$ cat src/rtl/sensor_arb_pkg.sv
// ============================================================================
//  Module : sensor_arb_pkg
//  Brief  : Shared types and constants for the sensor-to-UART arbiter.
//  Rev    : 1.0  initial release
// ============================================================================
`default_nettype none

package sensor_arb_pkg;

    localparam int WORD_W = 16;
    localparam int BYTE_W = 8;

    // Frame is serialised high byte first.
    localparam bit HI_FIRST = 1'b1;

    typedef enum logic [2:0] {
        IDLE    = 3'd0,
        SEND_HI = 3'd1,
        WAIT_HI = 3'd2,
        SEND_LO = 3'd3,
        WAIT_LO = 3'd4,
        ACK     = 3'd5
    } arb_state_t;

    function automatic logic [BYTE_W-1:0] frame_byte(
        input logic [WORD_W-1:0] frame,
        input logic              second
    );
        logic sel_hi;
        sel_hi = HI_FIRST ^ second;
        return sel_hi ? frame[WORD_W-1 -: BYTE_W] : frame[BYTE_W-1:0];
    endfunction

endpackage

`default_nettype wire

$ cat src/rtl/sensor_uart_arbiter_if.sv
// ============================================================================
//  Module : sensor_uart_arbiter_if
//  Brief  : Sensor-side and UART-side signals of the arbiter.
//  Rev    : 1.0  initial release
// ============================================================================
`default_nettype none

interface sensor_uart_arbiter_if #(
    parameter int N_SENSORS = 8,
    parameter int IDX_W     = 3
);
    logic [N_SENSORS-1:0]    req;
    logic [N_SENSORS*16-1:0] sensor_bus;
    logic [N_SENSORS-1:0]    ack;
    logic                    tx_busy;
    logic                    tx_done;
    logic                    tx_start;
    logic [7:0]              tx_byte;
    logic [IDX_W-1:0]        grant_idx;
    logic                    busy;
    logic                    err_timeout;

    // The arbiter owns the UART, so it is the master side.
    modport master (
        input  req, sensor_bus, tx_busy, tx_done,
        output ack, tx_start, tx_byte, grant_idx, busy, err_timeout
    );

    modport slave (
        output req, sensor_bus, tx_busy, tx_done,
        input  ack, tx_start, tx_byte, grant_idx, busy, err_timeout
    );
endinterface

`default_nettype wire

$ cat src/rtl/sensor_uart_arbiter_rr_pick.sv
// ============================================================================
//  Module : rr_pick
//  Brief  : Combinational round-robin select: first set req at/after rr_ptr.
//  Rev    : 1.0  initial release
// ============================================================================
`default_nettype none

module rr_pick #(
    parameter int N_SENSORS = 8,
    parameter int IDX_W     = 3
) (
    input  wire logic [N_SENSORS-1:0] req,
    input  wire logic [IDX_W-1:0]     rr_ptr,
    output logic                      any,
    output logic [IDX_W-1:0]          idx
);

    always_comb begin
        logic [IDX_W-1:0] cand;
        cand = '0;
        any  = 1'b0;
        idx  = rr_ptr;
        // N_SENSORS is a power of two, so the index add wraps for free.
        for (int i = 0; i < N_SENSORS; i++) begin
            cand = rr_ptr + IDX_W'(i);
            if (!any && req[cand]) begin
                any = 1'b1;
                idx = cand;
            end
        end
    end

endmodule

`default_nettype wire

$ cat src/rtl/sensor_uart_arbiter.sv
// ============================================================================
//  Module : sensor_uart_arbiter
//  Brief  : Round-robin share of one byte UART among sensor controllers.
//           Optional TX timeout enabled by macro SENSOR_ARB_TIMEOUT_EN.
//  Rev    : 1.0  initial release
// ============================================================================
`default_nettype none

module sensor_uart_arbiter
    import sensor_arb_pkg::*;
#(
    parameter int N_SENSORS   = 8,
    parameter int IDX_W       = 3,
    parameter int TIMEOUT_CYC = 1_000_000
) (
    input  wire logic            clk,
    input  wire logic            rst,
    sensor_uart_arbiter_if.master bus
);

    arb_state_t          r_state;
    arb_state_t          w_state_nxt;
    logic [IDX_W-1:0]    r_rr_ptr;
    logic [IDX_W-1:0]    r_grant;
    logic [WORD_W-1:0]   r_frame;
    logic                w_any;
    logic [IDX_W-1:0]    w_idx;
    logic                w_timeout;
    logic                w_err;
    logic                w_in_wait;

    assign w_in_wait = (r_state == WAIT_HI) || (r_state == WAIT_LO);

    rr_pick #(
        .N_SENSORS (N_SENSORS),
        .IDX_W     (IDX_W)
    ) u_rr_pick (
        .req    (bus.req),
        .rr_ptr (r_rr_ptr),
        .any    (w_any),
        .idx    (w_idx)
    );

`ifdef SENSOR_ARB_TIMEOUT_EN
    localparam int TCNT_W = (TIMEOUT_CYC > 1) ? $clog2(TIMEOUT_CYC) : 1;

    logic [TCNT_W-1:0] r_tcnt;
    logic              r_err;

    assign w_timeout = w_in_wait && !bus.tx_done &&
                       (r_tcnt == TCNT_W'(TIMEOUT_CYC - 1));
    assign w_err     = r_err;

    // Counter restarts whenever a WAIT state is (re-)entered.
    always_ff @(posedge clk) begin
        if (rst) begin
            r_tcnt <= '0;
            r_err  <= 1'b0;
        end else begin
            if (w_in_wait && (w_state_nxt == r_state))
                r_tcnt <= r_tcnt + 1'b1;
            else
                r_tcnt <= '0;
            if (w_timeout)
                r_err <= 1'b1;
        end
    end
`else
    assign w_timeout = 1'b0;
    assign w_err     = 1'b0;
`endif

    always_ff @(posedge clk) begin
        if (rst)
            r_state <= IDLE;
        else
            r_state <= w_state_nxt;
    end

    always_comb begin
        w_state_nxt = r_state;
        case (r_state)
            IDLE:    if (w_any)        w_state_nxt = SEND_HI;
            SEND_HI: if (!bus.tx_busy) w_state_nxt = WAIT_HI;
            WAIT_HI: begin
                if (bus.tx_done)       w_state_nxt = SEND_LO;
                else if (w_timeout)    w_state_nxt = ACK;
            end
            SEND_LO: if (!bus.tx_busy) w_state_nxt = WAIT_LO;
            WAIT_LO: begin
                if (bus.tx_done || w_timeout) w_state_nxt = ACK;
            end
            ACK:                       w_state_nxt = IDLE;
            default:                   w_state_nxt = IDLE;
        endcase
    end

    // Frame and grant are frozen at grant time; later req/bus changes are ignored.
    always_ff @(posedge clk) begin
        if (rst) begin
            r_rr_ptr <= '0;
            r_grant  <= '0;
            r_frame  <= '0;
        end else begin
            if ((r_state == IDLE) && w_any) begin
                r_grant <= w_idx;
                r_frame <= bus.sensor_bus[w_idx*WORD_W +: WORD_W];
            end
            if (r_state == ACK)
                r_rr_ptr <= r_grant + 1'b1;
        end
    end

    always_comb begin
        bus.tx_start    = 1'b0;
        bus.tx_byte     = '0;
        bus.ack         = '0;
        bus.busy        = (r_state != IDLE);
        bus.grant_idx   = r_grant;
        bus.err_timeout = w_err;
        if (((r_state == SEND_HI) || (r_state == SEND_LO)) && !bus.tx_busy) begin
            bus.tx_start = 1'b1;
            bus.tx_byte  = frame_byte(r_frame, r_state == SEND_LO);
        end
        if (r_state == ACK)
            bus.ack[r_grant] = 1'b1;
    end

endmodule

`default_nettype wire

$ cat src/flat_wrapper.sv
// flat-port wrapper written by rule: the top's interface ports become plain ports
module sensor_uart_arbiter_flat import sensor_arb_pkg::*;
#(
    parameter int N_SENSORS   = 8,
    parameter int IDX_W       = 3,
    parameter int TIMEOUT_CYC = 1_000_000
)
  (clk, rst, bus_req, bus_sensor_bus, bus_tx_busy, bus_tx_done, bus_ack, bus_tx_start, bus_tx_byte, bus_grant_idx, bus_busy, bus_err_timeout);
  sensor_uart_arbiter_if #(.N_SENSORS(N_SENSORS), .IDX_W(IDX_W)) bus_i ();
  input  wire logic clk;
  input  wire logic rst;
  input wire logic [$bits(bus_i.req)-1:0] bus_req;
  input wire logic [$bits(bus_i.sensor_bus)-1:0] bus_sensor_bus;
  input wire logic [$bits(bus_i.tx_busy)-1:0] bus_tx_busy;
  input wire logic [$bits(bus_i.tx_done)-1:0] bus_tx_done;
  output wire logic [$bits(bus_i.ack)-1:0] bus_ack;
  output wire logic [$bits(bus_i.tx_start)-1:0] bus_tx_start;
  output wire logic [$bits(bus_i.tx_byte)-1:0] bus_tx_byte;
  output wire logic [$bits(bus_i.grant_idx)-1:0] bus_grant_idx;
  output wire logic [$bits(bus_i.busy)-1:0] bus_busy;
  output wire logic [$bits(bus_i.err_timeout)-1:0] bus_err_timeout;
  assign bus_i.req = bus_req;
  assign bus_i.sensor_bus = bus_sensor_bus;
  assign bus_i.tx_busy = bus_tx_busy;
  assign bus_i.tx_done = bus_tx_done;
  assign bus_ack = bus_i.ack;
  assign bus_tx_start = bus_i.tx_start;
  assign bus_tx_byte = bus_i.tx_byte;
  assign bus_grant_idx = bus_i.grant_idx;
  assign bus_busy = bus_i.busy;
  assign bus_err_timeout = bus_i.err_timeout;
  sensor_uart_arbiter #(.N_SENSORS(N_SENSORS), .IDX_W(IDX_W), .TIMEOUT_CYC(TIMEOUT_CYC)) u_core (.clk(clk), .rst(rst), .bus(bus_i));
endmodule
$ cat config.mk
export PLATFORM = asap7
export DESIGN_NAME = sensor_uart_arbiter_flat
export DESIGN_NICKNAME = d
export VERILOG_FILES = /design/src/rtl/sensor_arb_pkg.sv /design/src/rtl/sensor_uart_arbiter_if.sv /design/src/rtl/sensor_uart_arbiter_rr_pick.sv /design/src/rtl/sensor_uart_arbiter.sv /design/src/flat_wrapper.sv
export SDC_FILE = /design/constraint.sdc
export NUM_CORES = 1
export LEC_CHECK = 0
export BUFFER_PORTS_ARGS = -buffer_cell BUFx2_ASAP7_75t_R
export CORE_MARGIN = 1.5
export CORE_UTILIZATION = 47
export CORNER = BC
export CTS_BUF_LIST = BUFx8_ASAP7_75t_R BUFx16f_ASAP7_75t_R
export CTS_CLUSTER_SIZE = 16
export DETAILED_ROUTE_END_ITERATION = 10
export GPL_TIMING_DRIVEN = 0
export PLACE_DENSITY = 0.77
export SLEW_MARGIN = 20
export SYNTH_ARGS = -nofsm -noshare
export SYNTH_HDL_FRONTEND = slang
export SYNTH_HIERARCHICAL = 1
export SYNTH_MINIMUM_KEEP_SIZE = 0
export SYNTH_SLANG_ARGS = --single-unit
$ cat constraint.sdc
# times in ps, capacitances in fF
create_clock -name clk -period 369 [get_ports clk]
set_input_delay 18.45 -clock clk [delete_from_list [all_inputs] [get_ports clk]]
set_output_delay 18.45 -clock clk [all_outputs]
set_load 3 [all_outputs]
$ cat asap7_excerpts/config.mk
# Excerpt of asap7/config.mk
# A value set with ?= is a default, which the design's own settings replace.
export DONT_USE_CELLS          = *x1p*_ASAP7* *xp*_ASAP7*
export DONT_USE_CELLS          += SDF* ICG*
export IO_PLACER_H             ?= M4
export IO_PLACER_V             ?= M5
export PLACE_DENSITY ?= 0.60
export MIN_ROUTING_LAYER       ?= M2
export MIN_CLK_ROUTING_LAYER   ?= M4
export MAX_ROUTING_LAYER       ?= M7
$ cat asap7_excerpts/tech.lef
# Excerpt of asap7/lef/asap7_tech_1x_201209.lef
LAYER M1
  TYPE ROUTING ;
  DIRECTION VERTICAL ;
  PITCH 0.036 ;
  WIDTH 0.018 ;
END M1
LAYER M2
  TYPE ROUTING ;
  DIRECTION HORIZONTAL ;
  WIDTH 0.018 ;
  PITCH 0.045 0.036 ;
END M2
LAYER M3
  TYPE ROUTING ;
  DIRECTION VERTICAL ;
  PITCH 0.036 ;
  WIDTH 0.018 ;
END M3
LAYER M4
  TYPE ROUTING ;
  DIRECTION HORIZONTAL ;
  PITCH 0.048 ;
  WIDTH 0.024 ;
END M4
LAYER M5
  TYPE ROUTING ;
  DIRECTION VERTICAL ;
  PITCH 0.048 ;
  WIDTH 0.024 ;
END M5
LAYER M6
  TYPE ROUTING ;
  DIRECTION HORIZONTAL ;
  PITCH 0.064 ;
  WIDTH 0.032 ;
END M6
LAYER M7
  TYPE ROUTING ;
  DIRECTION VERTICAL ;
  PITCH 0.064 ;
  WIDTH 0.032 ;
  TYPE ROUTING ;
  DIRECTION VERTICAL ;
END M7
# Excerpt of asap7/lef/asap7sc7p5t_28_R_1x_220121a.lef
SITE asap7sc7p5t
  CLASS CORE ;
  SIZE 0.054 BY 0.270 ;
END asap7sc7p5t
$ cat asap7_excerpts/setRC.tcl
# Excerpt of asap7/setRC.tcl
# Resistance in kohm and capacitance in fF, per um of wire. Final timing uses extracted values instead.
set_layer_rc -layer M2 -resistance 4.62311E-02 -capacitance 1.84542E-01
set_layer_rc -layer M3 -resistance 3.63251E-02 -capacitance 1.53955E-01
set_layer_rc -layer M4 -resistance 2.03083E-02 -capacitance 1.89434E-01
set_layer_rc -layer M5 -resistance 1.93005E-02 -capacitance 1.71593E-01
set_layer_rc -layer M6 -resistance 1.18619E-02 -capacitance 1.76146E-01
set_layer_rc -layer M7 -resistance 1.25311E-02 -capacitance 1.47030E-01
set_wire_rc -signal -resistance 3.23151E-02 -capacitance 1.73323E-01
set_wire_rc -clock -resistance 5.13971E-02 -capacitance 1.44549E-01
$ cat asap7_excerpts/cells.lib
/* An excerpt, not the whole library; the values are those that the flow read. It holds, for a
   selection of cell families, the type with the most instances after synthesis of run 1. It also
   covers part of the worst setup path after layout of run 1. Some of that path's arcs have their
   delay table, with only the index points near the path's slews and loads. Of an arc's conditions,
   only those that set its delay on the path are kept. Units and nominal conditions, the same in
   each file, are given once. Other cells, attributes and tables are omitted. */
/* asap7/lib/NLDM/asap7sc7p5t_AO_RVT_FF_nldm_211120.lib.gz */
library (asap7sc7p5t_AO_RVT_FF_nldm_211120) {
  delay_model : table_lookup;
  capacitive_load_unit (1,ff);
  leakage_power_unit : "1pW";
  time_unit : "1ps";
  voltage_unit : "1V";
  nom_temperature : 0;
  nom_voltage : 0.77;
  operating_conditions (PVT_0P77V_0C) {
    process : 1;
    temperature : 0;
    voltage : 0.77;
  }
  lu_table_template (delay_template_7x7_x1) {
    variable_1 : input_net_transition;
    variable_2 : total_output_net_capacitance;
  }
  cell (AOI211x1_ASAP7_75t_R) {
    area : 0.17496;
    pin (Y) {
      direction : output;
      function : "(!A1 * !B * !C) + (!A2 * !B * !C)";
      timing () {
        related_pin : "B";
        timing_sense : negative_unate;
        timing_type : combinational;
        when : "(!A1 * A2 * !C)";
        cell_rise (delay_template_7x7_x1) {
          index_1 ("5, 10");
          index_2 ("0.72, 1.44");
          values ( \
            "9.34377, 12.1395", \
            "10.4852, 13.2972" \
          );
        }
      }
    }
    pin (A1) {
      direction : input;
      capacitance : 0.91577;
      rise_capacitance : 0.9071;
      fall_capacitance : 0.91577;
    }
    pin (A2) {
      direction : input;
      capacitance : 0.997;
      rise_capacitance : 0.981187;
      fall_capacitance : 0.997;
    }
    pin (B) {
      direction : input;
      capacitance : 0.975073;
      rise_capacitance : 0.958762;
      fall_capacitance : 0.975073;
    }
    pin (C) {
      direction : input;
      capacitance : 1.05968;
      rise_capacitance : 1.05968;
      fall_capacitance : 1.05803;
    }
  }
}
/* asap7/lib/NLDM/asap7sc7p5t_INVBUF_RVT_FF_nldm_220122.lib.gz */
library (asap7sc7p5t_INVBUF_RVT_FF_nldm_211120) {
  lu_table_template (delay_template_7x7_x1) {
    variable_1 : input_net_transition;
    variable_2 : total_output_net_capacitance;
  }
  cell (BUFx6f_ASAP7_75t_R) {
    area : 0.1458;
    pin (Y) {
      direction : output;
      function : "A";
      timing () {
        related_pin : "A";
        timing_sense : positive_unate;
        timing_type : combinational;
        cell_fall (delay_template_7x7_x1) {
          index_1 ("10, 20");
          index_2 ("5.76, 11.52");
          values ( \
            "14.9841, 17.745", \
            "18.0847, 20.795" \
          );
        }
      }
    }
    pin (A) {
      direction : input;
      capacitance : 1.33316;
      rise_capacitance : 1.33316;
      fall_capacitance : 1.32962;
    }
  }
  cell (INVx1_ASAP7_75t_R) {
    area : 0.04374;
    leakage_power () {
      value : 32.6162;
    }
    pin (Y) {
      direction : output;
      function : "!A";
    }
    pin (A) {
      direction : input;
      capacitance : 0.683716;
      rise_capacitance : 0.683678;
      fall_capacitance : 0.683716;
    }
  }
}
/* asap7/lib/NLDM/asap7sc7p5t_OA_RVT_FF_nldm_211120.lib.gz */
library (asap7sc7p5t_OA_RVT_FF_nldm_211120) {
  cell (OA211x2_ASAP7_75t_R) {
    area : 0.11664;
    leakage_power () {
      value : 109.87;
    }
    pin (Y) {
      direction : output;
      function : "(A1 * B * C) + (A2 * B * C)";
    }
    pin (A1) {
      direction : input;
      capacitance : 0.541166;
      rise_capacitance : 0.536639;
      fall_capacitance : 0.541166;
    }
    pin (A2) {
      direction : input;
      capacitance : 0.570419;
      rise_capacitance : 0.570067;
      fall_capacitance : 0.570419;
    }
    pin (B) {
      direction : input;
      capacitance : 0.437017;
      rise_capacitance : 0.437017;
      fall_capacitance : 0.430291;
    }
    pin (C) {
      direction : input;
      capacitance : 0.447261;
      rise_capacitance : 0.447261;
      fall_capacitance : 0.439142;
    }
  }
}
/* asap7/lib/NLDM/asap7sc7p5t_SIMPLE_RVT_FF_nldm_211120.lib.gz */
library (asap7sc7p5t_SIMPLE_RVT_FF_nldm_250407) {
  lu_table_template (delay_template_7x7) {
    variable_1 : input_net_transition;
    variable_2 : total_output_net_capacitance;
  }
  cell (AND2x4_ASAP7_75t_R) {
    area : 0.1458;
    pin (Y) {
      direction : output;
      function : "(A * B)";
      timing () {
        related_pin : "B";
        timing_sense : positive_unate;
        timing_type : combinational;
        cell_fall (delay_template_7x7) {
          index_1 ("5, 10");
          index_2 ("2.88, 5.76");
          values ( \
            "13.4097, 15.6306", \
            "15.0591, 17.2763" \
          );
        }
      }
    }
    pin (A) {
      direction : input;
      capacitance : 1.12829;
      rise_capacitance : 1.12829;
      fall_capacitance : 1.10568;
    }
    pin (B) {
      direction : input;
      capacitance : 1.0873;
      rise_capacitance : 1.08537;
      fall_capacitance : 1.0873;
    }
  }
  cell (NAND2x1_ASAP7_75t_R) {
    area : 0.08748;
    cell_leakage_power : 73.0228;
    leakage_power () {
      value : 73.0228;
    }
    pin (Y) {
      direction : output;
      function : "(!A) + (!B)";
    }
    pin (A) {
      direction : input;
      capacitance : 1.07898;
      rise_capacitance : 1.07898;
      fall_capacitance : 1.04531;
    }
    pin (B) {
      direction : input;
      capacitance : 1.08055;
      rise_capacitance : 1.07894;
      fall_capacitance : 1.08055;
    }
  }
}
/* asap7/lib/NLDM/asap7sc7p5t_SEQ_RVT_FF_nldm_220123.lib */
library (asap7sc7p5t_SEQ_RVT_FF_nldm_220123) {
  lu_table_template (delay_template_7x7) {
    variable_1 : input_net_transition;
    variable_2 : total_output_net_capacitance;
  }
  cell (DFFHQNx1_ASAP7_75t_R) {
    area : 0.2916;
    pin (QN) {
      direction : output;
      function : "IQN";
      timing () {
        related_pin : "CLK";
        timing_sense : non_unate;
        timing_type : rising_edge;
        cell_rise (delay_template_7x7) {
          index_1 ("5, 10, 20");
          index_2 ("1.44, 2.88");
          values ( \
            "37.0862, 42.5329", \
            "38.6193, 44.0722", \
            "41.225, 46.6707" \
          );
        }
      }
    }
    pin (CLK) {
      direction : input;
      capacitance : 0.52201;
      rise_capacitance : 0.517449;
      fall_capacitance : 0.52201;
    }
    pin (D) {
      direction : input;
      capacitance : 0.62135;
      rise_capacitance : 0.62135;
      fall_capacitance : 0.619256;
    }
    ff (IQN,IQNN) {
      clocked_on : "CLK";
      next_state : "!D";
    }
  }
}
# ---- Cells and area after synthesis of run 1, for the excerpt's cell types
# cell_type n area_um2
set synth_cells_by_type {}
lappend synth_cells_by_type {INVx1 99 4.330}
lappend synth_cells_by_type {NAND2x1 90 7.873}
lappend synth_cells_by_type {OA211x2 77 8.981}
lappend synth_cells_by_type {DFFHQNx1 25 7.290}
lappend synth_cells_by_type {AOI211x1 21 3.674}
lappend synth_cells_by_type {BUFx6f 8 1.166}
lappend synth_cells_by_type {AND2x4 1 0.146}
lappend synth_cells_by_type {{other types (28)} 207 20.602}
lappend synth_cells_by_type {{all cells} 528 54.063}

# ---- Worst setup path after layout of run 1, arc by arc
# With extracted wires. A load is pins plus wire; the timer also models wire resistance, so a delay can differ from the table's value at that load.
dict set report layout_path_start {
  kind {register to register}
  launch_clk_at_ps 35.2
}
# cell_type pins edge_in_out input_wire_delay_ps input_transition_ps fanout load_fF arc_delay_ps
set layout_path_arcs {}
lappend layout_path_arcs {DFFHQNx1 CLK->QN rise->rise 0.0 14.0 2 2.28 42.7}
lappend layout_path_arcs {INVx2 A->Y rise->fall 0.3 22.7 2 2.44 9.1}
lappend layout_path_arcs {BUFx6f A->Y fall->fall 0.3 11.7 5 6.81 15.7}
lappend layout_path_arcs {BUFx12f A->Y fall->fall 0.9 10.2 5 5.81 13.6}
lappend layout_path_arcs {AND2x4 B->Y fall->fall 1.4 7.9 1 0.73 12.7}
lappend layout_path_arcs {AO21x2 B->Y fall->fall 0.1 4.5 4 4.18 22.3}
lappend layout_path_arcs {AOI211x1 A1->Y fall->rise 0.3 15.8 2 1.91 16.2}
lappend layout_path_arcs {AND4x2 B->Y rise->rise 0.3 23.8 4 3.32 32.6}
lappend layout_path_arcs {AND4x1 D->Y rise->rise 0.6 18.6 3 2.24 28.5}
lappend layout_path_arcs {AO221x1 B1->Y rise->rise 0.2 20.0 1 1.04 22.2}
lappend layout_path_arcs {AO221x1 B1->Y rise->rise 0.1 11.5 1 1.85 22.5}
lappend layout_path_arcs {XNOR2x1 B->Y rise->rise 0.1 16.4 4 3.81 21.5}
lappend layout_path_arcs {BUFx6f A->Y rise->rise 0.4 32.2 7 13.83 22.7}
lappend layout_path_arcs {BUFx12f A->Y rise->rise 1.1 18.9 10 12.38 16.7}
lappend layout_path_arcs {NAND2x1 A->Y rise->fall 2.6 14.0 1 0.65 6.8}
lappend layout_path_arcs {OA211x2 B->Y fall->fall 0.1 6.7 1 0.76 24.8}
lappend layout_path_arcs {OA21x2 A1->Y fall->fall 0.1 9.4 1 1.71 18.3}
lappend layout_path_arcs {AOI211x1 B->Y fall->rise 0.4 9.0 1 0.74 10.3}
dict set report layout_path_end {
  arrival_time_ps 403.8
  required_ps 394.2
  setup_slack_ps -9.6
}

==> results of run 1 <==
-- worst max path at each step --
stage                                   from                  to  cells after the start
after floorplan           u_core/r_rr_ptr[0]  u_core/r_frame[13]                     17
after global placement    u_core/r_rr_ptr[0]  u_core/r_frame[10]                     16
after detailed placement  u_core/r_rr_ptr[0]  u_core/r_frame[12]                     16
after CTS                 u_core/r_rr_ptr[0]   u_core/r_frame[7]                     17
after global routing      u_core/r_rr_ptr[2]   u_core/r_frame[0]                     16
final                     u_core/r_rr_ptr[0]   u_core/r_frame[6]                     17
-- layout make-up --
| class | instances | area share [%] |
|---|---|---|
| flip-flops and latches | 25 | 10.3 |
| well taps | 78 | 3.22 |
| multi-input cells | 359 | 53.7 |
| repair buffers | 174 | 18.4 |
| clock buffers | 4 | 1.20 |
| tie cells | 1 | 0.0619 |
| plain buffers | 43 | 6.97 |
| inverters | 99 | 6.15 |
-- what timing repair did --
| action | in CTS | in global routing |
|---|---|---|
| setup buffers | 7 | 3 |
| pin swaps | 4 | 13 |
| resized for setup | 3 | 13 |
| gates cloned | 0 | 5 |
| endpoints found under the setup margin | 16 | 16 |
-- worst max-delay path: stages, from the launching register on --
cell      delay [ps]
DFFHQNx1          43
INVx2              9
BUFx6f            16
BUFx12f           14
AND2x4            13
AO21x2            22
AOI211x1          16
AND4x2            33
AND4x1            29
AO221x1           22
AO221x1           23
XNOR2x1           22
BUFx6f            23
BUFx12f           17
NAND2x1            7
OA211x2           25
OA21x2            18
AOI211x1          10
-- cell usage after synthesis (3+ instances only) --
library cell,n,area share (%)
NAND2x1,90,15
NOR2x1,6,0.97
XNOR2x2,5,1.5
OR4x1,6,1.1
AO21x1,42,6.8
AO221x1,4,1.1
AND2x2,14,2.3
BUFx12f,3,1.5
OR2x2,3,0.49
AND4x1,17,3.2
AOI211x1,21,6.8
AND3x1,9,1.5
BUFx6f,8,2.2
BUFx3,5,0.81
DFFHQNx1,25,13
BUFx2,27,3.6
OA21x2,39,7.4
INVx1,99,8.0
OR3x1,9,1.5
OA211x2,77,17
-- registers in the layout (all words and copies together) (netlist names) --
name	count
u_core/bus.grant_idx	3
u_core/r_frame	16
u_core/r_rr_ptr	3
u_core/r_state	3
-- cell families after synthesis --
kind of cell    synth area share [%]
xor+xnor                        1.81
other cells                   0.0809
flops                           13.5
compound gates                  40.7
simple gates                    27.6
buf+inv                         16.3
-- metrics by stage --
| step | total power (uW) | instance area, um^2 |
|---|---|---|
| 4_1_cts | 507 | 69.4 |
| 5_1_grt | 531 | 70.7 |
| 3_3_place_gp | 408 | 67.9 |
| 2_1_floorplan | 346 | 54.1 |
| 6_report | 516 | 70.7 |
| 3_5_place_dp | 411 | 67.9 |
-- power breakdown --
group | leakage, uW | switching (uW) | internal (uW)
Sequential | 0.00401 | 11.8 | 127
Clock | 0.000783 | 35.7 | 61.3
Combinational | 0.0423 | 133 | 147
Total | 0.0471 | 180 | 336
-- per-layer routing --
layer | part of all wire (%) | GRT usage, %
M5 | 11 | 6.54
M4 | 11 | 2.68
M6 | 0 | 0
M3 | 45 | 18.8
M7 | 0 | 0
M2 | 33 | 20.0
==> run metrics, run 1 <==
die height=13.7 um; 1st-iter DRT viols=224; leak pwr=0.0471 uW; CTS sink cnt=25; antenna fix cells=0; Post-synth ARST share=0%; total placed cells including tap cells=765; worst slew pin tran=45.2 ps; WHS=11.1 ps; clock-pin slew on the worst setup and hold paths=14 ps; Rows=39; port bufs=159; Die W=13.7 um; RSZ-0062 raised after global routing=true; status=complete, but fails checks; GRT overflow=0; Setup Skew=1.35 ps; Hold Vio Cnt, Final=0; largest net degree at the start of global routing=20; Layout fillers=636; CORE AREA=113 um^2; area taken by multi-input logic gates=38.0 um^2; WS Path Type=register to register; register area=7.29 um^2; CP Max Fanout=10; Mapped Nets=668; failing checks=setup timing; CTS Buf Count=3; drt drc=0; Synth Register Bits=25; fin crit period=379 ps; final core occ=62.8%; fin worst setup slack=-9.57 ps; First-pass DRT Iterations=4; CP startpoint kind=register; count of final setup violators=16; Place WS=-19.2 ps; relative max-transition margin=85.9%; crit path DAT=404 ps; Via Count=5491; M3 WL=727 um; Seq/Total Area, Yosys=13.5%; worst hold start=bus_tx_done; clock tree buffer depth=2; first-pass GRT wire length=2.47 mm; DP Wirelength=1.36 mm; Final Max Slew Viols=0; hold_buf cts=0; R2R cell count=17; most frequent cells in the layout=181 x BUFx2, 98 x INVx1, 89 x NAND2x1; Worst-Skew Late Latency=35 ps; WHS Endpoint=u_core/r_state[0]; vias in the first global route=5206; post-route ant nets=0; Routed WL=1.61 mm; Min-Delay Path Class=primary input to register; commonest non-fill, non-tap cell in the layout=BUFx2; crit end category=register; Synth Area per Inst=0.102 um^2; DRT M2 WL=530 um; TritonCTS clock tree=built; M4 wire len=172 um; Total GRT Usage=9.79%; Syn Std Cell Area=54.1 um^2; GPL Wtd Cong=0.573; WP data required=394 ps; max cap viols=0; DR vias/cell=7.01; num ports=162; peak supply drop=0.00327 V; Final TNS setup=-115 ps; R2R Path End=u_core/r_frame[6]; worst reg2reg path startpoint=u_core/r_rr_ptr[0]; Hold Path Depth=4; Post-Layout Cell Count=783; Initial Utilization=48.0%; Max Clock Freq=2.64 GHz; ratio of final minimum period to clock period=103%; top_reg_cell synth=DFFHQNx1; wire length per cell=2.06 um; Mapped Cells=528; R2R setup slack=-10 ps; Layout Nets=846; DIE AREA=188 um^2; Cell variety after synth=35; layout cell share with drive strength beyond 1=52.2%; H-tree depth=1; yosys warns=34; PwrDens=7300 nW/um^2; area growth from synthesis to layout=30.7%; Root Buffer=BUFx8
Power figures use the tool's default switching activity.
==> run 2: changes to the inputs <==
- ABC_AREA: not set -> 1
- BUFFER_PORTS_ARGS: -buffer_cell BUFx2_ASAP7_75t_R -> not set
- CORE_UTILIZATION: 47 -> 59
- DONT_BUFFER_PORTS: not set -> 1
==> run 2 against run 1 <==
Against the previous run: clock-buffer cell count is the same; the run ends with hold timing, setup timing unresolved; flip-flop and latch count stayed put; final cell count down 7.5%; critical path type unchanged; worst setup slack gained 8.4 ps; clock power decreased by 1%.
==> run metrics, run 2 <==
status=complete, but fails checks; failing checks=hold timing, setup timing; WHS=-1.84 ps (-13.0 ps); ratio of final minimum period to clock period=100% (-2.3 points); post-route ant nets=0 (unchanged); Total GRT Usage=10.4% (+0.57 points); largest net degree at the start of global routing=16 (-20%); most frequent cells in the layout=87 x AOI21x1, 85 x NAND2x1, 76 x NOR2x1; vias in the first global route=4920 (-5.5%); clock tree buffer depth=2 (unchanged); count of final setup violators=5 (-11); die height=13.2 um (-3.9%); layout cell share with drive strength beyond 1=30.0% (-22 points); Die W=13.2 um (-3.9%); post-synth top area cell=AOI21x1; First-pass DRT Iterations=4 (unchanged); top_reg_cell synth=DFFHQNx1; 1st-iter DRT viols=63 (-72%); max cap viols=0 (unchanged); Max Clock Freq=2.70 GHz (+2.3%); H-tree depth=1 (unchanged); Root Buffer=BUFx8; Mapped Nets=729 (+9.1%); first-pass GRT wire length=2.42 mm (-2.3%); leak pwr=0.0496 uW (+5.4%); max reg flops=16 (unchanged); peak supply drop=0.00405 V (+24%); WP data required=393 ps (about the same); Worst-Skew Late Latency=35 ps (about the same); Seq/Total Area, Yosys=11.9% (-1.6 points); Layout fillers=554 (-13%); port bufs=0 (-100%); relative max-transition margin=77.9% (-8.0 points); DP Wirelength=1.25 mm (-8.2%); Layout Nets=791 (-6.5%); Initial Utilization=60.3% (+12 points); GPL Wtd Cong=0.580 (+1.2%); Place WS=-27.9 ps (-8.67 ps); Hold Vio Cnt, Final=7 (+7); clock-pin slew on the worst setup and hold paths=16 ps (+2 ps); fin worst setup slack=-1.16 ps (+8.41 ps); TritonCTS clock tree=built; dominant cells by area after synthesis=AOI21x1 17%, NAND2x1 12%, OAI21x1 12%, DFFHQNx1 12%, NOR2x1 11%; GRT overflow=0 (unchanged); CORE AREA=101 um^2 (-9.9%); crit end category=register; PwrDens=10700 nW/um^2 (+47%); fin crit period=370 ps (-8.41 ps); antenna fix cells=0 (unchanged); Via Count=5095 (-7.2%); commonest non-fill, non-tap cell in the layout=AOI21x1; CP startpoint kind=register; wire length per cell=2.12 um (+3.0%); Post-synth ARST share=0% (unchanged); DR vias/cell=7.04 (+0.35%); CTS sink cnt=25 (unchanged); Crit-path slowest cell=DFFHQNx1; Synth Register Bits=25 (unchanged); Routed WL=1.54 mm (-4.8%); Synth top cells by count=87 x AOI21x1, 87 x NAND2x1, 77 x NOR2x1; Cell variety after synth=33 (-5.7%); RSZ-0062 raised after global routing=true; Rows=37 (-5.1%); CTS Buf Count=3 (unchanged); Synth Area per Inst=0.104 um^2 (+1.5%); num ports=162 (unchanged); DIE AREA=174 um^2 (-7.7%); worst-path cell chain=INVx2 -> BUFx6f -> XOR2x2 -> OAI21x1 -> AOI21x1 -> NOR2x2 -> NAND3x2 -> NOR2x2 -> NAND2x2 -> NOR2x1 -> AND3x4 -> NAND2x2 -> OAI21x1 -> BUFx6f -> INVx6 -> BUFx3 -> OAI21x1 -> OAI22x1 -> NAND2x1 -> AOI21x1; CP Max Fanout=9 (-1); crit-path most repeated cell=OAI21x1; yosys warns=34 (unchanged); area share of the leading cell type in the synthesized netlist=16.6% (-0.029 points); Final Max Slew Viols=0 (unchanged); Min-Delay Path Class=primary input to register; drt drc=0 (unchanged); crit path DAT=394 ps (-9 ps); area growth from synthesis to layout=17.8%; Mapped Cells=589 (+12%); Setup Skew=1.69 ps (+0.342 ps); Biggest register=u_core/r_frame; worst slew pin tran=70.7 ps (+25.6 ps); Syn Std Cell Area=61.2 um^2 (+13%); critical path's largest stage delay=41 ps (-2 ps); WS Path Type=register to register
## run 2: critical path: cells and delay by family, from the launching register on
kind / cells / cell delay [ps]
simple gates: 8 / 119
buf+inv: 5 / 84
compound gates: 6 / 70
flops: 1 / 41
xor+xnor: 1 / 35
## run 2: area by class of cell
class,instances,area (um^2),share of cell area (%)
Multi-Input combinational cell,446,47.3,65.5
Sequential cell,25,7.29,10.1
Buffer,40,5.77,8.01
Timing Repair Buffer,58,5.06,7.02
Inverter,76,3.69,5.12
Tap cell,74,2.16,2.99
Clock buffer,4,0.846,1.17
Tie cell,1,0.0437,0.0607
## run 2: what timing repair did
item                                    4_1_cts  5_1_grt
hold buffers                                 23        0
cloned                                        5        1
endpoints found under the setup margin       17       16
setup buffers                                19       10
endpoints found under the hold margin        17        0
pin swaps                                    15       19
resized for setup                            36       25
## run 2: cell families after synthesis
| group | share of synthesized area (%) |
|---|---|
| AOI/OAI and AO/OA | 37.5 |
| xor gates and xnor gates | 2.10 |
| buffers and inverters | 11.5 |
| DFF | 11.9 |
| other | 0.0715 |
| and+or+nand+nor | 37.0 |
## run 2: path summary, 6_finish.rpt
path,endpoint,from,slack (ps),cells past startpoint
worst max-delay path,u_core/r_frame[1],u_core/r_rr_ptr[0],-1,20
worst min-delay path,u_core/r_frame[14],bus_sensor_bus[110],-2,4
worst max register to register,u_core/r_frame[1],u_core/r_rr_ptr[0],-1,20
worst min register to register,u_core/r_rr_ptr[2],u_core/r_rr_ptr[2],47,2
## run 2: where the power goes
group          internal [uW]  switching (uW)  leakage [uW]  total [uW]
Clock                   61.3            34.5      0.000783        95.9
Combinational            218             305        0.0448         522
Sequential               140            16.3       0.00405         157
Total                    419             355        0.0496         775
## run 2: layer usage
metal	part of all wire (%)	GRT usage, %	vias up	wire length [um]
M2	33	21.0	2608	511
M7	0	0	-	0
M1	-	-	2018	-
M5	7.1	4.28	0	109
M6	0	0	0	0
M3	47	21.2	375	722
M4	13	4.01	94	193
## run 2: per-stage QoR
step / TNS, ps / instance area, um^2 / power (uW) / utilization (%) / std cells
after floorplan: 0 / 61.9 / 581 / - / 589
after global placement: -365 / 64.0 / 614 / 63.1 / 663
after detailed placement: -416 / 64.0 / 620 / 63.1 / 663
after CTS: 0 / 69.8 / 750 / 68.8 / 713
after global routing: -200 / 72.1 / 801 / 71.1 / 724
final: -4.46 / 72.1 / 775 / 71.1 / 724
